==> config.mk <==
export PLATFORM = asap7
export DESIGN_NAME = lx32_muldiv
export DESIGN_NICKNAME = d
export VERILOG_FILES = /design/src/rtl/lx32_muldiv.sv
export SDC_FILE = /design/constraint.sdc
export NUM_CORES = 1
export LEC_CHECK = 0
export BUFFER_PORTS_ARGS = -buffer_cell BUFx4_ASAP7_75t_R
export CAP_MARGIN = 20
export CORE_UTILIZATION = 60
export CORNER = BC
export CTS_CLUSTER_SIZE = 30
export DETAILED_ROUTE_END_ITERATION = 10
export GPL_ROUTABILITY_DRIVEN = 0
export PLACE_DENSITY = 0.8
export SLEW_MARGIN = 20
export SYNTH_ARGS = -nofsm -noshare
export SYNTH_HDL_FRONTEND = slang
export SYNTH_SLANG_ARGS = --single-unit
==> constraint.sdc <==
# times in ps, capacitances in fF
create_clock -name clk -period 860 [get_ports clk]
set_input_delay 172 -clock clk [delete_from_list [all_inputs] [get_ports clk]]
set_output_delay 172 -clock clk [all_outputs]
set_load 2 [all_outputs]
==> src/rtl/lx32_muldiv.sv <==
// Sequential RV32M multiply/divide unit: radix-2 shift-add multiply and restoring divide,
// one operation at a time behind valid/ready handshakes, with optional fast path for divide special cases.
module lx32_muldiv #(
    parameter int WIDTH          = 32,
    parameter int TAG_W          = 5,
    parameter bit BYPASS_SPECIAL = 1'b1
) (
    input  logic             clk,
    input  logic             rst_n,
    input  logic             in_valid,
    output logic             in_ready,
    input  logic [2:0]       in_op,
    input  logic [WIDTH-1:0] in_a,
    input  logic [WIDTH-1:0] in_b,
    input  logic [TAG_W-1:0] in_tag,
    input  logic             flush,
    output logic             out_valid,
    input  logic             out_ready,
    output logic [WIDTH-1:0] out_result,
    output logic [TAG_W-1:0] out_tag,
    output logic             busy
);

    localparam int CNT_W = $clog2(WIDTH);

    typedef enum logic [1:0] {
        IDLE = 2'd0,
        BUSY = 2'd1,
        DONE = 2'd2
    } state_t;

    state_t                 state_r, state_next_s;
    logic [CNT_W-1:0]       cnt_r;
    logic [2:0]             op_r;
    logic                   neg_r;
    logic [WIDTH-1:0]       mag_r;
    logic [2*WIDTH-1:0]     work_r;
    logic [WIDTH-1:0]       res_r;
    logic [TAG_W-1:0]       tag_r;

    logic                   accept_s;
    logic                   a_signed_s, b_signed_s, a_neg_s, b_neg_s;
    logic [WIDTH-1:0]       a_mag_s, b_mag_s;
    logic                   b_zero_s, ovf_s, bypass_s;
    logic [WIDTH-1:0]       special_res_s;
    logic [WIDTH:0]         mul_sum_s, div_trial_s;
    logic [2*WIDTH-1:0]     mul_next_s, div_next_s, work_next_s, prod_s;
    logic [WIDTH-1:0]       div_sel_s, final_res_s;

    assign accept_s    = in_valid && (state_r == IDLE) && !flush;
    // MULHU and the unsigned divides treat rs1 as unsigned; rs2 is signed only for MUL/MULH and DIV/REM.
    assign a_signed_s  = in_op[2] ? ~in_op[0] : (in_op[1:0] != 2'b11);
    assign b_signed_s  = in_op[2] ? ~in_op[0] : ~in_op[1];
    assign a_neg_s     = a_signed_s && in_a[WIDTH-1];
    assign b_neg_s     = b_signed_s && in_b[WIDTH-1];
    assign a_mag_s     = a_neg_s ? (~in_a + {{(WIDTH-1){1'b0}}, 1'b1}) : in_a;
    assign b_mag_s     = b_neg_s ? (~in_b + {{(WIDTH-1){1'b0}}, 1'b1}) : in_b;

    assign b_zero_s    = (in_b == {WIDTH{1'b0}});
    assign ovf_s       = ~in_op[0] && (in_a == {1'b1, {(WIDTH-1){1'b0}}}) && (in_b == {WIDTH{1'b1}});
    assign bypass_s    = BYPASS_SPECIAL && in_op[2] && (b_zero_s || ovf_s);
    assign special_res_s = b_zero_s ? (in_op[1] ? in_a : {WIDTH{1'b1}})
                                    : (in_op[1] ? {WIDTH{1'b0}} : in_a);

    // One iteration step: multiply adds the multiplicand on the multiplier LSB then shifts right;
    // divide shifts {rem,quo} left and keeps the trial subtraction when it does not go negative.
    assign mul_sum_s   = {1'b0, work_r[2*WIDTH-1:WIDTH]} + (work_r[0] ? {1'b0, mag_r} : {(WIDTH+1){1'b0}});
    assign mul_next_s  = {mul_sum_s, work_r[WIDTH-1:1]};
    assign div_trial_s = {work_r[2*WIDTH-1:WIDTH], work_r[WIDTH-1]} - {1'b0, mag_r};
    assign div_next_s  = div_trial_s[WIDTH] ? {work_r[2*WIDTH-2:0], 1'b0}
                                            : {div_trial_s[WIDTH-1:0], work_r[WIDTH-2:0], 1'b1};
    assign work_next_s = op_r[2] ? div_next_s : mul_next_s;

    assign prod_s      = neg_r ? (~work_next_s + {{(2*WIDTH-1){1'b0}}, 1'b1}) : work_next_s;
    assign div_sel_s   = op_r[1] ? work_next_s[2*WIDTH-1:WIDTH] : work_next_s[WIDTH-1:0];
    assign final_res_s = op_r[2] ? (neg_r ? (~div_sel_s + {{(WIDTH-1){1'b0}}, 1'b1}) : div_sel_s)
                                 : ((op_r[1:0] == 2'b00) ? prod_s[WIDTH-1:0] : prod_s[2*WIDTH-1:WIDTH]);

    // State register.
    always_ff @(posedge clk) begin
        if (!rst_n) begin
            state_r <= IDLE;
        end else begin
            state_r <= state_next_s;
        end
    end

    // Next-state logic; flush overrides accept and the output handshake.
    always_comb begin
        state_next_s = state_r;
        if (flush) begin
            state_next_s = IDLE;
        end else begin
            case (state_r)
                IDLE: begin
                    if (accept_s) begin
                        state_next_s = bypass_s ? DONE : BUSY;
                    end else begin
                        state_next_s = IDLE;
                    end
                end
                BUSY: begin
                    if (cnt_r == {CNT_W{1'b0}}) begin
                        state_next_s = DONE;
                    end else begin
                        state_next_s = BUSY;
                    end
                end
                DONE: begin
                    if (out_ready) begin
                        state_next_s = IDLE;
                    end else begin
                        state_next_s = DONE;
                    end
                end
                default: state_next_s = IDLE;
            endcase
        end
    end

    // Output decode from the state register.
    always_comb begin
        in_ready  = 1'b0;
        busy      = 1'b0;
        out_valid = 1'b0;
        case (state_r)
            IDLE:    in_ready = 1'b1;
            BUSY:    busy = 1'b1;
            DONE: begin
                busy      = 1'b1;
                out_valid = 1'b1;
            end
            default: in_ready = 1'b0;
        endcase
    end

    // Operand capture, iteration datapath and result register.
    always_ff @(posedge clk) begin
        if (!rst_n) begin
            cnt_r  <= {CNT_W{1'b0}};
            op_r   <= 3'b000;
            neg_r  <= 1'b0;
            mag_r  <= {WIDTH{1'b0}};
            work_r <= {(2*WIDTH){1'b0}};
            res_r  <= {WIDTH{1'b0}};
            tag_r  <= {TAG_W{1'b0}};
        end else if (flush) begin
            cnt_r  <= {CNT_W{1'b0}};
        end else if (accept_s) begin
            op_r  <= in_op;
            tag_r <= in_tag;
            cnt_r <= CNT_W'(WIDTH - 1);
            // Divide by zero must leave the quotient all ones, so it is never negated.
            neg_r <= (in_op[2] && in_op[1]) ? a_neg_s : ((a_neg_s ^ b_neg_s) && !(in_op[2] && b_zero_s));
            if (in_op[2]) begin
                mag_r  <= b_mag_s;
                work_r <= {{WIDTH{1'b0}}, a_mag_s};
            end else begin
                mag_r  <= a_mag_s;
                work_r <= {{WIDTH{1'b0}}, b_mag_s};
            end
            if (bypass_s) begin
                res_r <= special_res_s;
            end
        end else if (state_r == BUSY) begin
            work_r <= work_next_s;
            if (cnt_r == {CNT_W{1'b0}}) begin
                res_r <= final_res_s;
            end else begin
                cnt_r <= cnt_r - {{(CNT_W-1){1'b0}}, 1'b1};
            end
        end
    end

    assign out_result = res_r;
    assign out_tag    = tag_r;

endmodule

==> metrics.cfg <==
[route]
viasPerCell = 9.64
wl_m3_mm = 4.46
vias = 27000
drt_pre_antenna_iters = 4
wl_m4_mm = 1.49
wl_m2_mm = 2.83
drt_iter0_markers = 793
wl_per_cell_um = 3.29
dr.max_layer_used = M7
ant_nets = 0
drc = 0
wirelength_mm = 9.20

[floorplanning]
core_um2 = 507
pin_count = 117
fp.dieH_um = 24.7
num_rows = 83
die_w_um = 24.7
start_util = 0.608
die_area_um2 = 609

[sta]
slew_viol_final = 0
fin_crit_ps = 648
rsz0062_at_grt = false
finalSetupTns_ps = 0
hold_viol_final = 0
fin_worst_skew_ps = 7.98
relSlewSlack = 0.242
worst_slew_pin_slew_ps = 243
max_clock_freq_mhz = 1540
setup_viol = 0
timing.final.crit_share = 0.754

[synthesis]
yosysTopAreaCellShare = 0.136
syn_area_per_cell_um2 = 0.115
ys_warn_count = 1
synthTopCellsByCount = AND2x2 (251), AO21x1 (222), XNOR2x2 (209)
synth_top_area_cell = DFFHQNx1
synth_most_common_cell = AND2x2
synth_cell_type_count = 50
synth_nets = 2756
synthArstFlopShare = 0
ys_seq_area_frac = 0.136
synthTopCellsByArea = DFFHQNx1 (14%), XNOR2x2 (11%), AND2x2 (7.1%)
syn_inst = 2677
syn_area_um2 = 308
ys_seq_elements = 144
ys_dominant_reg_cell = DFFHQNx1

[run]
cap_violations = 0

[final_layout]
fin_nets = 2695
multi_input_comb_area_um2 = 244
antennaDiodeCount = 0
n_fill_cell = 2663
seqCellArea_um2 = 42.0
post-route-util = 0.631
syn2layout_area_growth_pct = 3.75
drive_above_1_share = 0.451

[setup_path]
cp.arrival_ps = 698
crit_type = input port to flop
cp-end-kind = flop
worst_ep_required_time_ps = 909
reg2reg_depth = 18
crit_fanout = 20
critPathLaunchType = input port

[grt]
grt_pass1_wl_mm = 13.2
grt_max_degree = 79
grt_pass1_vias = 22900
grt_usage = 0.174
overflow = 0

[power]
power_uw = 1200
irDropWorstVdd_v = 0.00268
pwr-share-clk = 0.305
power_leakage_uw = 0.235
swShare = 0.367
p_seq_frac = 0.245
p_comb_frac = 0.449
p_int_uw = 758
power_density_mw_per_mm2 = 3740
p_sw_uw = 440

[outcome]
outcome = finished clean

[cts]
ctsResizeCount = 0
numCtsBuffers = 17
cts_tree = done
clkTransAtPathRegs_ps = 12
cts_buffer_depth = 2
clkSinkCount = 144
cts_hold_buf = 0
clock_latency_ps = 65
post-cts-setup-buffers = 0
cts-root-buf = BUFx8
htreeDepth = 4

[place]
io_buffers = 116
dp_hpwl_mm = 7.21

[min_path]
min_path_type = flop to flop
min_delay_path_depth = 1

[final cells by class]
type,count,area share
Tap cell,166,0.0151
Clock buffer,20,0.0194
Inverter,151,0.0207
Clock inverter,12,0.00747
Sequential cell,144,0.131
Timing Repair Buffer,135,0.0436
Multi-Input combinational cell,2167,0.762
[cells by family after synthesis]
kind of cell / Yosys count / synth area share
and+or+nand+nor: 987 / 0.295
DFF: 144 / 0.136
xor gates and xnor gates: 260 / 0.135
buffers and inverters: 366 / 0.0731
AOI/OAI and AO/OA: 865 / 0.337
adders and majority gates: 55 / 0.0239
[per-layer routing]
metal | track usage | up-vias
M1 | - | 9529
M2 | 0.378 | 14500
M3 | 0.355 | 2593
M4 | 0.0646 | 302
M5 | 0.0495 | 23
M6 | 0 | 4
M7 | 0.00310 | -
[stage by stage]
| step | area (um^2) | worst slack, ps | instances | hold slack, ps |
|---|---|---|---|---|
| after floorplan | 308 | 249 | 2677 | 34.4 |
| after global placement | 311 | 162 | 2760 | 35.9 |
| after detailed placement | 311 | 160 | 2762 | 35.8 |
| after CTS | 320 | 223 | 2794 | 35.8 |
| after global routing | 320 | 207 | 2795 | 37.7 |
| final | 320 | 212 | 2795 | 36.1 |
[final timing paths]
kind / startpoint / end / slack, ps
setup / recovery: in_b[3] / out_result[21] / 212
hold / removal: out_result[13] / out_result[13] / 36
setup reg to reg: mag_r[0] / out_result[13] / 240
hold reg to reg: out_result[13] / out_result[13] / 36
[registers in the layout, summed over array words and instances (netlist names)]
name / cells
neg_r: 1
state_r: 2
mag_r: 32
op_r: 3
work_r: 64
out_result: 32
out_tag: 5
cnt_r: 5
[power groups by stage]
stage	Combinational (uW)	Sequential (uW)	Clock, uW
after CTS	526	293	364
after global placement	521	300	0
final	538	294	366
after detailed placement	525	300	0
after floorplan	470	283	0
after global routing	548	294	372
[critical path, cell delays in order]
cell    delay (ps)
BUFx4           18
OR5x1           42
OR5x1           40
OR3x1           30
OR4x1           36
OR4x1           36
OR3x1           30
OR4x1           35
OR3x1           33
NOR3x1          12
BUFx3           31
AO21x1          22
AND3x2          26
AO21x2          29
AND2x2          36
OA21x2          21
OA21x2          16
AO32x1          18
[cell usage in the layout, fill, tap and decap left out, drive strengths merged, types with 3 or more instances in the layout]
master,count
OA211,123
AOI21,56
XNOR2,210
NAND3,6
OA22,8
OAI22,29
AOI221,10
INV,158
OA222,4
AND2,251
BUF,155
OA33,6
AO32,37
AND5,24
MAJ,53
NAND2,175
OR5,20
AO211,12
NOR3,16
AO33,3
OA21,169
OA31,15
AO31,21
AO22,17
OR4,32
AND4,53
AOI211,33
AND3,124
OAI21,37
OR3,107
AO221,47
AO21,224
NOR2,109
AO222,4
CKINVDC,5
OR2,70
AOI22,8
XOR2,50
DFFHQN,144
No activity file was read; power rests on OpenSTA's default activity.
